**config.mk**
```make
export PLATFORM = asap7
export DESIGN_NAME = hazard_controller_flat
export DESIGN_NICKNAME = d
export VERILOG_FILES = /design/src/rtl/hazard_controller_if.sv /design/src/rtl/hazard_controller.sv /design/src/flat_wrapper.sv
export SDC_FILE = /design/constraint.sdc
export NUM_CORES = 1
export LEC_CHECK = 0
export BUFFER_PORTS_ARGS = -buffer_cell BUFx3_ASAP7_75t_R
export CAP_MARGIN = 20
export CELL_PAD_IN_SITES_DETAIL_PLACEMENT = 0
export CELL_PAD_IN_SITES_GLOBAL_PLACEMENT = 1
export CORE_AREA = 1 1 10.9 11.1
export CORNER = TC
export DETAILED_ROUTE_END_ITERATION = 16
export DIE_AREA = 0 0 11.9 12.1
export HOLD_SLACK_MARGIN = 12.0
export PLACE_DENSITY_LB_ADDON = 0.1
export SLEW_MARGIN = 20
export SYNTH_ARGS = -nofsm -noshare
export SYNTH_HDL_FRONTEND = slang
export SYNTH_SLANG_ARGS = --single-unit
```
**constraint.sdc**
```tcl
# times in ps, capacitances in fF
create_clock -name clk -period 455 [get_ports clk]
set_clock_uncertainty 20 [all_clocks]
set_input_delay 91 -clock clk [delete_from_list [all_inputs] [get_ports clk]]
set_output_delay 91 -clock clk [all_outputs]
set_load 5 [all_outputs]
```
**src/rtl/hazard_controller_if.sv**
```systemverilog
// Decode-stage hazard/flush control bundle between the decode stage and hazard_controller.
interface hazard_controller_if #(
    parameter int NREG = 8
);
    localparam int AW = $clog2(NREG);

    logic            dec_valid;
    logic [AW-1:0]   src;
    logic [AW-1:0]   dst;
    logic            use_src;
    logic            use_dst;
    logic            reg_write;
    logic            mem_read;
    logic            branch_taken;
    logic            stall;
    logic            issue;
    logic            flush_fd;
    logic            flush_de;
    logic [NREG-1:0] busy_mask;
    logic [15:0]     stall_cnt;

    modport master (
        output dec_valid, src, dst, use_src, use_dst, reg_write, mem_read, branch_taken,
        input  stall, issue, flush_fd, flush_de, busy_mask, stall_cnt
    );

    modport slave (
        input  dec_valid, src, dst, use_src, use_dst, reg_write, mem_read, branch_taken,
        output stall, issue, flush_fd, flush_de, busy_mask, stall_cnt
    );
endinterface

```
**src/rtl/hazard_controller.sv**
```systemverilog
// Decode-stage hazard controller: register scoreboard RAW stalls plus taken-branch flush FSM.
// Define HAZARD_NO_FORWARDING_EN when no EX forwarding exists: every writer then reserves WB_DIST cycles.
module hazard_controller #(
    parameter int NREG         = 8,
    parameter int ALU_LAT      = 0,
    parameter int LOAD_LAT     = 1,
    parameter int WB_DIST      = 3,
    parameter int FLUSH_CYCLES = 2
) (
    input logic               clk,
    input logic               rst,
    hazard_controller_if.slave bus
);
    localparam int AW    = $clog2(NREG);
    localparam int CW_WB = $clog2(WB_DIST + 1);
    localparam int CW    = (CW_WB > 2) ? CW_WB : 2;

    localparam logic [CW-1:0] CNT_ZERO = {CW{1'b0}};
    localparam logic [CW-1:0] CNT_ONE  = CW'(1'b1);
`ifdef HAZARD_NO_FORWARDING_EN
    localparam logic [CW-1:0] WB_VAL   = CW'(WB_DIST);
`else
    localparam logic [CW-1:0] ALU_VAL  = CW'(ALU_LAT);
    localparam logic [CW-1:0] LOAD_VAL = CW'(LOAD_LAT);
`endif
    // Remaining FLUSH-state cycles after the branch cycle itself; zero means no FLUSH state needed.
    localparam logic [1:0]    FC_LOAD  = 2'(FLUSH_CYCLES - 1);

    typedef enum logic [0:0] {
        IDLE  = 1'b0,
        FLUSH = 1'b1
    } state_t;

    state_t          state_r, state_s;
    logic [1:0]      fcnt_r, fcnt_s;
    logic [CW-1:0]   count_r [NREG];
    logic [CW-1:0]   count_s [NREG];
    logic            lastv_r;
    logic [AW-1:0]   lastr_r;
    logic [CW-1:0]   lastprev_r;
    logic [NREG-1:0] busy_r, busy_s;
    logic [15:0]     stall_cnt_r;

    logic            haz_s, idle_s, stall_s, issue_s, flush_s;
    logic [CW-1:0]   wr_val_s, undo_val_s;

    // Hazard detection and combinational decode-stage controls.
    always_comb begin
        haz_s   = bus.dec_valid &
                  ((bus.use_src & (count_r[bus.src] != CNT_ZERO)) |
                   (bus.use_dst & (count_r[bus.dst] != CNT_ZERO)));
        idle_s  = (state_r == IDLE);
        flush_s = bus.branch_taken | (state_r == FLUSH);
        stall_s = haz_s & idle_s & ~bus.branch_taken;
        issue_s = bus.dec_valid & ~haz_s & idle_s & ~bus.branch_taken;
    end

    // Scoreboard next state: issue write, then branch undo, then plain decrement.
    always_comb begin
`ifdef HAZARD_NO_FORWARDING_EN
        wr_val_s   = WB_VAL;
`else
        wr_val_s   = bus.mem_read ? LOAD_VAL : ALU_VAL;
`endif
        undo_val_s = (lastprev_r != CNT_ZERO) ? (lastprev_r - CNT_ONE) : CNT_ZERO;
        busy_s     = {NREG{1'b0}};
        for (int r = 0; r < NREG; r++) begin
            if (issue_s && bus.reg_write && (bus.dst == AW'(r))) begin
                count_s[r] = wr_val_s;
            end else if (bus.branch_taken && lastv_r && (lastr_r == AW'(r))) begin
                count_s[r] = undo_val_s;
            end else if (count_r[r] != CNT_ZERO) begin
                count_s[r] = count_r[r] - CNT_ONE;
            end else begin
                count_s[r] = count_r[r];
            end
            busy_s[r] = (count_s[r] != CNT_ZERO);
        end
    end

    // Flush FSM next state; a branch in FLUSH reloads the counter to extend the flush.
    always_comb begin
        state_s = state_r;
        fcnt_s  = fcnt_r;
        case (state_r)
            IDLE: begin
                if (bus.branch_taken) begin
                    state_s = (FC_LOAD != 2'd0) ? FLUSH : IDLE;
                    fcnt_s  = FC_LOAD;
                end else begin
                    state_s = IDLE;
                    fcnt_s  = 2'd0;
                end
            end
            FLUSH: begin
                if (bus.branch_taken) begin
                    state_s = (FC_LOAD != 2'd0) ? FLUSH : IDLE;
                    fcnt_s  = FC_LOAD;
                end else if (fcnt_r <= 2'd1) begin
                    state_s = IDLE;
                    fcnt_s  = 2'd0;
                end else begin
                    state_s = FLUSH;
                    fcnt_s  = fcnt_r - 2'd1;
                end
            end
            default: begin
                state_s = IDLE;
                fcnt_s  = 2'd0;
            end
        endcase
    end

    // State, scoreboard, last-issue record and stall counter registers.
    always_ff @(posedge clk) begin
        if (rst) begin
            state_r     <= IDLE;
            fcnt_r      <= 2'd0;
            lastv_r     <= 1'b0;
            lastr_r     <= {AW{1'b0}};
            lastprev_r  <= CNT_ZERO;
            busy_r      <= {NREG{1'b0}};
            stall_cnt_r <= 16'd0;
            for (int r = 0; r < NREG; r++) begin
                count_r[r] <= CNT_ZERO;
            end
        end else begin
            state_r    <= state_s;
            fcnt_r     <= fcnt_s;
            lastv_r    <= issue_s & bus.reg_write;
            lastr_r    <= bus.dst;
            lastprev_r <= count_r[bus.dst];
            busy_r     <= busy_s;
            if (stall_s && (stall_cnt_r != 16'hFFFF)) begin
                stall_cnt_r <= stall_cnt_r + 16'd1;
            end else begin
                stall_cnt_r <= stall_cnt_r;
            end
            for (int r = 0; r < NREG; r++) begin
                count_r[r] <= count_s[r];
            end
        end
    end

    assign bus.stall     = stall_s;
    assign bus.issue     = issue_s;
    assign bus.flush_fd  = flush_s;
    assign bus.flush_de  = flush_s;
    assign bus.busy_mask = busy_r;
    assign bus.stall_cnt = stall_cnt_r;
endmodule

```
**src/flat_wrapper.sv**
```systemverilog
// flat-port wrapper written by rule: the top's interface ports become plain ports
module hazard_controller_flat 
#(
    parameter int NREG         = 8,
    parameter int ALU_LAT      = 0,
    parameter int LOAD_LAT     = 1,
    parameter int WB_DIST      = 3,
    parameter int FLUSH_CYCLES = 2
)
  (clk, rst, bus_dec_valid, bus_src, bus_dst, bus_use_src, bus_use_dst, bus_reg_write, bus_mem_read, bus_branch_taken, bus_stall, bus_issue, bus_flush_fd, bus_flush_de, bus_busy_mask, bus_stall_cnt);
  hazard_controller_if #(.NREG(NREG)) bus_i ();
  input logic clk;
  input logic rst;
  input wire logic [$bits(bus_i.dec_valid)-1:0] bus_dec_valid;
  input wire logic [$bits(bus_i.src)-1:0] bus_src;
  input wire logic [$bits(bus_i.dst)-1:0] bus_dst;
  input wire logic [$bits(bus_i.use_src)-1:0] bus_use_src;
  input wire logic [$bits(bus_i.use_dst)-1:0] bus_use_dst;
  input wire logic [$bits(bus_i.reg_write)-1:0] bus_reg_write;
  input wire logic [$bits(bus_i.mem_read)-1:0] bus_mem_read;
  input wire logic [$bits(bus_i.branch_taken)-1:0] bus_branch_taken;
  output wire logic [$bits(bus_i.stall)-1:0] bus_stall;
  output wire logic [$bits(bus_i.issue)-1:0] bus_issue;
  output wire logic [$bits(bus_i.flush_fd)-1:0] bus_flush_fd;
  output wire logic [$bits(bus_i.flush_de)-1:0] bus_flush_de;
  output wire logic [$bits(bus_i.busy_mask)-1:0] bus_busy_mask;
  output wire logic [$bits(bus_i.stall_cnt)-1:0] bus_stall_cnt;
  assign bus_i.dec_valid = bus_dec_valid;
  assign bus_i.src = bus_src;
  assign bus_i.dst = bus_dst;
  assign bus_i.use_src = bus_use_src;
  assign bus_i.use_dst = bus_use_dst;
  assign bus_i.reg_write = bus_reg_write;
  assign bus_i.mem_read = bus_mem_read;
  assign bus_i.branch_taken = bus_branch_taken;
  assign bus_stall = bus_i.stall;
  assign bus_issue = bus_i.issue;
  assign bus_flush_fd = bus_i.flush_fd;
  assign bus_flush_de = bus_i.flush_de;
  assign bus_busy_mask = bus_i.busy_mask;
  assign bus_stall_cnt = bus_i.stall_cnt;
  hazard_controller #(.NREG(NREG), .ALU_LAT(ALU_LAT), .LOAD_LAT(LOAD_LAT), .WB_DIST(WB_DIST), .FLUSH_CYCLES(FLUSH_CYCLES)) u_core (.clk(clk), .rst(rst), .bus(bus_i));
endmodule
```
==> After elaboration in Yosys (flattened, before gate mapping) <==
Memories as Yosys holds them, arrays and structs flattened.
Index checks and enable logic that the tools add are counted.
{ "word_totals": {"inputBits": 14, "regBits": 33, "mem_bits_rw": 16, "mem_count": 1} }
{ "memory_table": {"columns": ["memory", "depth", "word_bits", "read_ports", "rd_ports_with_merged_regs", "wr", "line_no", "source"], "rows": [
  ["u_core.count_r", 8, 2, 10, 0, 8, "hazard_controller.sv:36", "logic [CW-1:0] count_r [NREG];"]
]} }
{ "classes": {"n_bitwise": 22, "n_reduce_logical": 40, "eq_ne": 15, "mux": 45, "order_cmp": 1, "add_sub_neg": 11} }
{ "op_table": {"columns": ["cell", "count"], "rows": [
  ["two-way mux 2 bit", 35],
  ["nonzero test 2 bit", 19],
  ["equality test 3 bit (second input constant)", 8],
  ["subtractor 2 x 1 -> 2 bit (second input constant)", 10],
  ["logical AND 1 bit", 19],
  ["adder 16 x 1 -> 16 bit (second input constant)", 1],
  ["!= test 16 bit (second input constant)", 1],
  ["equality test 3 x 2 -> 1 bit (second input constant)", 4],
  ["bitwise OR 1 bit", 10],
  ["AND 1 bit", 9],
  ["two-way mux 1 bit", 8],
  ["equality test 3 x 1 -> 1 bit (second input constant)", 2],
  ["zero test 3 bit", 2],
  ["one-hot mux 2 bit (2 select lines)", 1],
  ["inverter 1 bit", 3],
  ["<= comparator 2 x 1 -> 1 bit (second input constant)", 1],
  ["one-hot mux 1 bit (2 select lines)", 1]
]} }

==> Depth between registers and ports, before layout <==
Gate-level depths: netlist of the first run.
An unclocked memory read counts as a cell.
{ "depth": {"ltp_word": 13, "depth_mapped": 10, "mapped_depth_nobuf": 7} }

==> Worst setup path after synthesis of the first run <==
No wires, ideal clock.
{ "synth_timing": {"path_type": "input -> output", "from": "input bus_src[0]", "to": "output bus_stall", "cell_stages": 8, "path_slack_ps": 22.7, "t_arrival_ps": 321.3, "path_cell_list": "BUFx2 NAND3x1 OA211x2 OA211x2 OR2x2 AO21x2 BUFx6f AND2x2"} }
{ "synth_between": {"elab_chain_len": 7} }
{ "synth_rtl": {"columns": ["element", "line_no", "source"], "rows": [
  ["from (decl)", "flat_wrapper.sv:15", "input wire logic [$bits(bus_i.src)-1:0] bus_src;"],
  ["memory read (8 x 2 bit)", null, null],
  ["nonzero test 2 bit", "hazard_controller.sv:50", "((bus.use_src & (count_r[bus.src] != CNT_ZERO)) |"],
  ["AND 1 bit", "hazard_controller.sv:50", null],
  ["bitwise OR 1 bit", "hazard_controller.sv:50", null],
  ["AND 1 bit", "hazard_controller.sv:49", "haz_s = bus.dec_valid &"],
  ["AND 1 bit (2 in a row)", "hazard_controller.sv:54", "stall_s = haz_s & idle_s & ~bus.branch_taken;"],
  ["to (decl)", "flat_wrapper.sv:22", "output wire logic [$bits(bus_i.stall)-1:0] bus_stall;"]
]} }
Every way passes these cells.

==> results of run 1 <==
==> layout make-up <==
type | instances | area (sq um)
fillers | 567 | 49.48
flip-flops and latches | 49 | 14.29
repair buffers | 49 | 4.345
multi-input cells | 245 | 24.87
well taps | 74 | 2.158
clock buffers | 7 | 0.5540
clock inverters | 1 | 0.07290
inverters | 55 | 2.406
==> power breakdown <==
group | switching, mW | internal [mW]
sequential | 0.00162 | 0.128
clock | 0.0414 | 0.0183
combinational | 0.0211 | 0.0134
==> routing by layer <==
metal  part of all wire  GRT usage  vias to the layer above
M6                    0          0                        0
M2                 0.40     0.1726                     1800
M4                0.075    0.02790                       26
M7                    0          0                        -
M5                0.024    0.01990                        0
M3                 0.50     0.1604                      143
M1                    -          -                     1341
==> worst max-delay path, cell delays in order, from the launching register on <==
cell      delay, ps
DFFHQNx1         76
NAND2x1          13
OA211x2          36
OR3x1            32
AO221x1          41
AO21x2           33
AND2x4           20
BUFx6f           19
==> cell families after synthesis <==
group           Yosys count  share of synthesized area
simple gates            154                     0.3381
flops                    49                     0.3306
buf+inv                  75                    0.09717
compound gates           91                     0.2341
==> Yosys cell counts <==
cell,count,area share
AND2x2,17,0.034
BUFx4,1,0.0024
OR2x2,6,0.012
OR4x1,5,0.012
OAI21x1,4,0.011
BUFx3,1,0.0020
NAND2x2,3,0.010
INVx1,55,0.056
AND3x1,25,0.051
BUFx6f,4,0.013
OR2x4,2,0.0054
BUFx2,14,0.024
AOI221x1,3,0.014
AO21x1,26,0.053
OA21x2,29,0.068
AND4x1,6,0.014
NAND2x1,29,0.059
AO221x1,1,0.0034
AOI211x1,6,0.024
AND2x4,1,0.0034
OR3x1,31,0.063
OR5x1,6,0.016
NAND3x1,4,0.015
AOI21x1,8,0.022
NOR2x1,8,0.016
OA211x2,10,0.027
AND3x2,7,0.017
AOI22x1,2,0.0067
AO32x1,1,0.0027
AO21x2,1,0.0024
DFFHQNx1,49,0.33
AND5x1,4,0.011
==> flip-flops by register name, summed over array words and instances, names as in the netlist <==
name,cells
u_core.state_r,1
u_core.fcnt_r,2
u_core.lastr_r,3
u_core.lastprev_r,2
u_core.bus.stall_cnt,16
u_core.lastv_r,1
u_core.bus.busy_mask,8
u_core.count_r,16
==> repair_timing <==
item	in CTS	in global routing
endpoints found under the setup margin	0	2
setup buffers	0	2
gates resized for setup	0	4
==> metrics by stage <==
stage | total power, mW | worst slack (ps) | instance area, sq um
4_1_cts | 0.2235 | 2.055 | 48.32
5_1_grt | 0.2295 | 0.3490 | 48.70
6_report | 0.2233 | 10.76 | 48.70
3_5_place_dp | 0.1688 | 19.70 | 47.69
2_1_floorplan | 0.1633 | 22.67 | 43.22
3_3_place_gp | 0.1688 | 20.91 | 47.69
==> final timing paths <==
kind | start | endpoint | slack [ps]
min | bus_reg_write | u_core.lastv_r | 21
min reg2reg | u_core.bus.stall_cnt[4] | u_core.bus.stall_cnt[4] | 36
max reg2reg | u_core.count_r[7][1] | u_core.bus.stall_cnt[12] | 94
max | u_core.count_r[7][1] | bus_stall | 11
==> flow_summary.toml, run 1 <==
[place]
portBuffers = 41
placed_cells = 470
dp_hpwl_um = 696
place.gp.congestion = 0.5871

[floorplanning]
io_pins = 42
die_area_sq_um = 144.0
die_width_um = 11.90
fp.dieH_um = 12.10
fp-row-count = 37
core_area_sq_um = 98.18
start_util = 0.4402

[worst_setup_path]
worst_ep_arrival_time_ps = 333
timing.critical_path.to_type = "output port"
cp_max_fo = 4
crit_type = "register to output port"
cp.required_ps = 344
r2r_cells = 8
start_kind = "register"

[global_routing]
grt_overflow = 0
grt_pass1_vias = 3092
grt_usage = 0.07829
grt_max_degree = 22
grt_pass1_wl_um = 1439

[timing]
slew_violations = 0
setup_viol = 0
relSlewSlack = 0.6562
hold_violations = 0
fin_crit_sh = 0.9764
rsz0062_at_grt = "no"
min_period_ps = 444.2
fmaxAchievable_mhz = 2251
worst_pin_slew_ps = 110.0
tns_ps = 0
holdWs_ps = 21.35

[final_layout]
final_cell_mix = "INVx1, DFFHQNx1, BUFx3"
syn_to_final_growth_pct = 12.69
final_nets = 419
finish.utilization = 0.4960
finalNonFillerCells = 480
antenna_cells = 0
drive_gt1_frac = 0.3276
final_common_cell = "INVx1"

[min_path]
holdPathStages = 2
hp-class = "input pin to register"

[flow_run]
maxCapViolations = 0

[routing]
drt-initial-drc-count = 90
wl_m3_um = 449
route.m4.wl_um = 68
routed_wl_um = 901
routedWlPerCell_um = 1.877
postRouteAntennaNets = 0
routed_via_density = 6.896
drc = 0
first_pass_iters = 3
m2_length_um = 361
num_vias = 3310

[clock_tree]
cts_sinks = 49
cts_tree = "built"
clkLatencyLatePin_ps = 59
cts.htree.levels = 2
clk_pin_slew_ps = 46
cts_buffers = 5
clockRootBuffer = "BUFx2"
clock_path_buffers = 2
holdBufCountCts = 0

[yosys]
synth_cells = 369
syn_nets = 383
yosysUniqueCellTypes = 32
syn_avg_cell_area_sq_um = 0.1171
synth_area_sq_um = 43.22
synth-seq-cells = 49
seq_area_frac_synth = 0.3306
yosys_warnings = 1

[pwr]
p_per_area_nw_per_um2 = 4586
p_leak_nw = 47.05
max-vdd-ir-drop_v = 0.001566

[outcome]
status = "completed"
(Power assumes the default switching activity.)
==> run 2, diff against run 1 <==
==> constraint.sdc (replaced) <==
# times in ps, capacitances in fF
create_clock -name clk -period 455 [get_ports clk]
set_clock_uncertainty 20 [all_clocks]
set_input_delay 22.75 -clock clk [delete_from_list [all_inputs] [get_ports clk]]
set_output_delay 22.75 -clock clk [all_outputs]
set_load 5 [all_outputs]
==> flow_summary.toml, run 2 (synthesis results as in run 1) <==
[outcome]
status = "completed"

[pwr]
pwr-share-comb = 0.152
p_sw_frac = 0.2747
p_clk_frac = 0.308
max-vdd-ir-drop_v = 0.001354
p_per_area_nw_per_um2 = 4776
internal_power_uw = 173.4
switchingPower_uw = 65.69
p_leak_nw = 48.11
power.share.sequential = 0.540
power_uw = 239.2

[worst_setup_path]
rr_endpoint = "u_core.bus.stall_cnt[5]"
timing.critical_path.to_type = "output port"
r2r_cells = 7
reg2reg_slack_ps = 84
crit_type = "register to output port"
worst_ep_arrival_time_ps = 396
start_kind = "register"
cp.required_ps = 412
cp_max_fo = 11
timing.rr.start = "u_core.count_r[7][1]"

[timing]
rsz0062_at_grt = "no"
fin_crit_sh = 0.9647
tns_ps = 0
min_period_ps = 438.9
hold_violations = 0
slew_violations = 0
holdWs_ps = 13.83
worst_pin_slew_ps = 199.6
setup_viol = 0
worst_slack_ps = 16.07
relSlewSlack = 0.3762
fmaxAchievable_mhz = 2278

[floorplanning]
fp-row-count = 37
die_area_sq_um = 144.0
start_util = 0.4402
fp.dieH_um = 12.10
core_area_sq_um = 98.18
io_pins = 42
die_width_um = 11.90

[routing]
num_vias = 3413
routedWlPerCell_um = 1.926
routed_via_density = 6.826
drc = 0
first_pass_iters = 4
drt-initial-drc-count = 71
postRouteAntennaNets = 0
routed_wl_um = 963

[final_layout]
drive_gt1_frac = 0.3568
fill_cells = 576
finish.utilization = 0.5101
final_common_cell = "INVx1"
design_area_sq_um = 50.08
finalNonFillerCells = 500
final_nets = 439
antenna_cells = 0
final_cell_mix = "INVx1, DFFHQNx1, BUFx3"
syn_to_final_growth_pct = 15.89

[place]
dp_hpwl_um = 694.4
post-place-ws_ps = 81.14
placed_cells = 465
portBuffers = 41
place_area_sq_um = 47.25
place.gp.congestion = 0.5775

[min_path]
holdPathStages = 6
hp-class = "input pin to register"
min_to = "u_core.fcnt_r[1]"
worstHoldStart = "bus_branch_taken"

[clock_tree]
cts_buffers = 5
cts_setup_buffers = 0
cts_tree = "built"
clk_pin_slew_ps = 47
clkLatencyLatePin_ps = 59
cts.htree.levels = 2
cts_sinks = 49
clockRootBuffer = "BUFx2"
clock_path_buffers = 2

[flow_run]
maxCapViolations = 0

[global_routing]
grt_pass1_vias = 3219
grt_pass1_wl_um = 1518
grt_overflow = 0
grt_max_degree = 27
grt_usage = 0.08249
[run 2: how the worst max path moves through the flow]
stage,start,to
after global placement,u_core.count_r[7][1],bus_stall
after detailed placement,u_core.count_r[7][1],bus_stall
after CTS,u_core.count_r[7][1],bus_stall
after global routing,u_core.count_r[7][1],bus_stall
final,u_core.count_r[7][1],bus_stall
after floorplan,u_core.count_r[7][1],u_core.bus.stall_cnt[5]
[run 2: cell type report]
class | count | area [sq um] | share of cell area
multi-input combinational | 246 | 24.82 | 0.4955
sequential | 49 | 14.29 | 0.2853
timing repair buffer | 68 | 5.570 | 0.1112
clock buffer | 8 | 0.8456 | 0.01689
tap | 74 | 2.158 | 0.04309
inverter | 55 | 2.406 | 0.04803
[run 2: critical path, cell delays in order, from the launching register on]
cell and delay (ps):
DFFHQNx1 78, NAND2x1 13, OA211x2 37, OR3x1 33, AO221x1 55, AO21x2 60, AND2x2 33, BUFx3 24
[run 2: power by group through the flow]
stage          clock network (mW)  registers [mW]  logic [mW]
2_1_floorplan                   0           0.134      0.0289
3_3_place_gp                    0           0.135      0.0321
3_5_place_dp                    0           0.135      0.0322
4_1_cts                    0.0748           0.129      0.0358
5_1_grt                    0.0787           0.129      0.0381
6_report                   0.0737           0.129      0.0364
[run 2: repair_timing]
action / 4_1_cts / 5_1_grt
endpoints found under the hold margin: 40 / 0
resized for setup: 0 / 0
hold buffers: 26 / 0
endpoints found under the setup margin: 0 / 1
[run 2: layer usage]
layer  GRT usage  up-vias  routed length (um)
M7             0        -                   0
M6             0        0                   0
M5       0.01961        0                  24
M4       0.02676       26                  60
M3        0.1681      153                 484
M2        0.1866     1851                 394
M1             -     1383                   -
==> run 3, diff against run 2 <==
==> constraint.sdc (replaced) <==
# times in ps, capacitances in fF
create_clock -name clk -period 540 [get_ports clk]
set_clock_uncertainty 20 [all_clocks]
set_input_delay 27 -clock clk [delete_from_list [all_inputs] [get_ports clk]]
set_output_delay 27 -clock clk [all_outputs]
set_load 5 [all_outputs]
==> flow_summary.toml, run 3 (synthesis results as in run 1) <==
[floorplanning]
fp.dieH_um = 12.10
io_pins = 42
die_width_um = 11.90
die_area_sq_um = 144.0
fp-row-count = 37
core_area_sq_um = 98.18
start_util = 0.4402

[final_layout]
syn_to_final_growth_pct = 15.15
finalNonFillerCells = 497
finish.utilization = 0.5068
final_common_cell = "INVx1"
final_cell_mix = "INVx1, DFFHQNx1, BUFx3"
fill_cells = 560
drive_gt1_frac = 0.3546
antenna_cells = 0
final_nets = 437

[clock_tree]
cts.htree.levels = 2
clockRootBuffer = "BUFx2"
cts_sinks = 49
clock_path_buffers = 2
cts_setup_buffers = 0
clk_pin_slew_ps = 43
cts_buffers = 5
cts_tree = "built"
clkLatencyLatePin_ps = 57
cts_resized = 0
holdBufCountCts = 24

[worst_setup_path]
crit_type = "register to output port"
start_kind = "register"
cp_max_fo = 21
timing.critical_path.to_type = "output port"
worst_ep_arrival_time_ps = 402
cp.required_ps = 493

[routing]
drt-initial-drc-count = 43
routedWlPerCell_um = 1.871
routed_wl_um = 930
first_pass_iters = 3
drc = 0
num_vias = 3337
routed_via_density = 6.714
postRouteAntennaNets = 0

[place]
portBuffers = 41
dp_hpwl_um = 688.5
post-place-ws_ps = 162.4
placed_cells = 464
place.gp.congestion = 0.5839

[pwr]
p_per_area_nw_per_um2 = 3764
p_leak_nw = 47.66
max-vdd-ir-drop_v = 0.001225
power_uw = 187.3

[global_routing]
grt_max_degree = 34
grt_pass1_wl_um = 1480
grt_usage = 0.08049
grt_pass1_vias = 3191
grt_overflow = 0

[timing]
worst_pin_slew_ps = 104.1
tns_ps = 0
hold_violations = 0
rsz0062_at_grt = "no"
worst_slack_ps = 90.65
relSlewSlack = 0.6746
setup_viol = 0
fmaxAchievable_mhz = 2225
fin_crit_sh = 0.8321
min_period_ps = 449.4
slew_violations = 0

[flow_run]
maxCapViolations = 0

[min_path]
hp-class = "input pin to register"

[outcome]
status = "completed"
-- run 3: metal layers --
layer	wire length [um]	up-vias	part of all wire	track usage
M7	0	-	0	0
M6	0	0	0	0
M5	21	0	0.023	0.01933
M4	65	23	0.070	0.02391
M3	475	146	0.51	0.1686
M2	367	1792	0.39	0.1785
M1	-	1376	-	-
-- run 3: power by group --
part	internal, mW	leakage (nW)	switching [mW]
registers	0.107	10.8	0.00137
logic	0.0120	36.3	0.0182
clock network	0.0147	0.546	0.0335
total	0.134	47.7	0.0531
-- run 3: critical path, cell delays in order, from the launching register on --
cell      delay (ps)
DFFHQNx1          77
NAND2x1           13
OA211x2           37
OR3x1             32
AO221x1           53
AO21x2            66
AND2x2            37
BUFx3             24
-- run 3: metrics by stage --
step | instance area (sq um) | hold slack (ps)
final | 49.76 | 16.87
after global routing | 49.76 | 14.94
after CTS | 49.47 | 14.51
after detailed placement | 47.17 | 30.29
after global placement | 47.17 | 30.47
after floorplan | 43.22 | 8.852
-- run 3: final cells by class --
| type | instances | area, sq um | area share |
|---|---|---|---|
| Sequential cell | 49 | 14.29 | 0.2871 |
| Inverter | 55 | 2.406 | 0.04834 |
| Clock buffer | 7 | 0.5540 | 0.01113 |
| Timing Repair Buffer | 67 | 5.628 | 0.1131 |
| Tap cell | 74 | 2.158 | 0.04336 |
| Multi-Input combinational cell | 245 | 24.73 | 0.4969 |
-- run 3: path summary, 6_finish.rpt --
kind	to	from	slack, ps	cells after the start
setup / recovery	bus_stall	u_core.count_r[7][1]	91	7
hold / removal	u_core.bus.stall_cnt[4]	bus_dec_valid	17	4
setup reg to reg	u_core.bus.stall_cnt[10]	u_core.count_r[7][1]	166	7
hold reg to reg	u_core.bus.stall_cnt[4]	u_core.bus.stall_cnt[4]	35	1
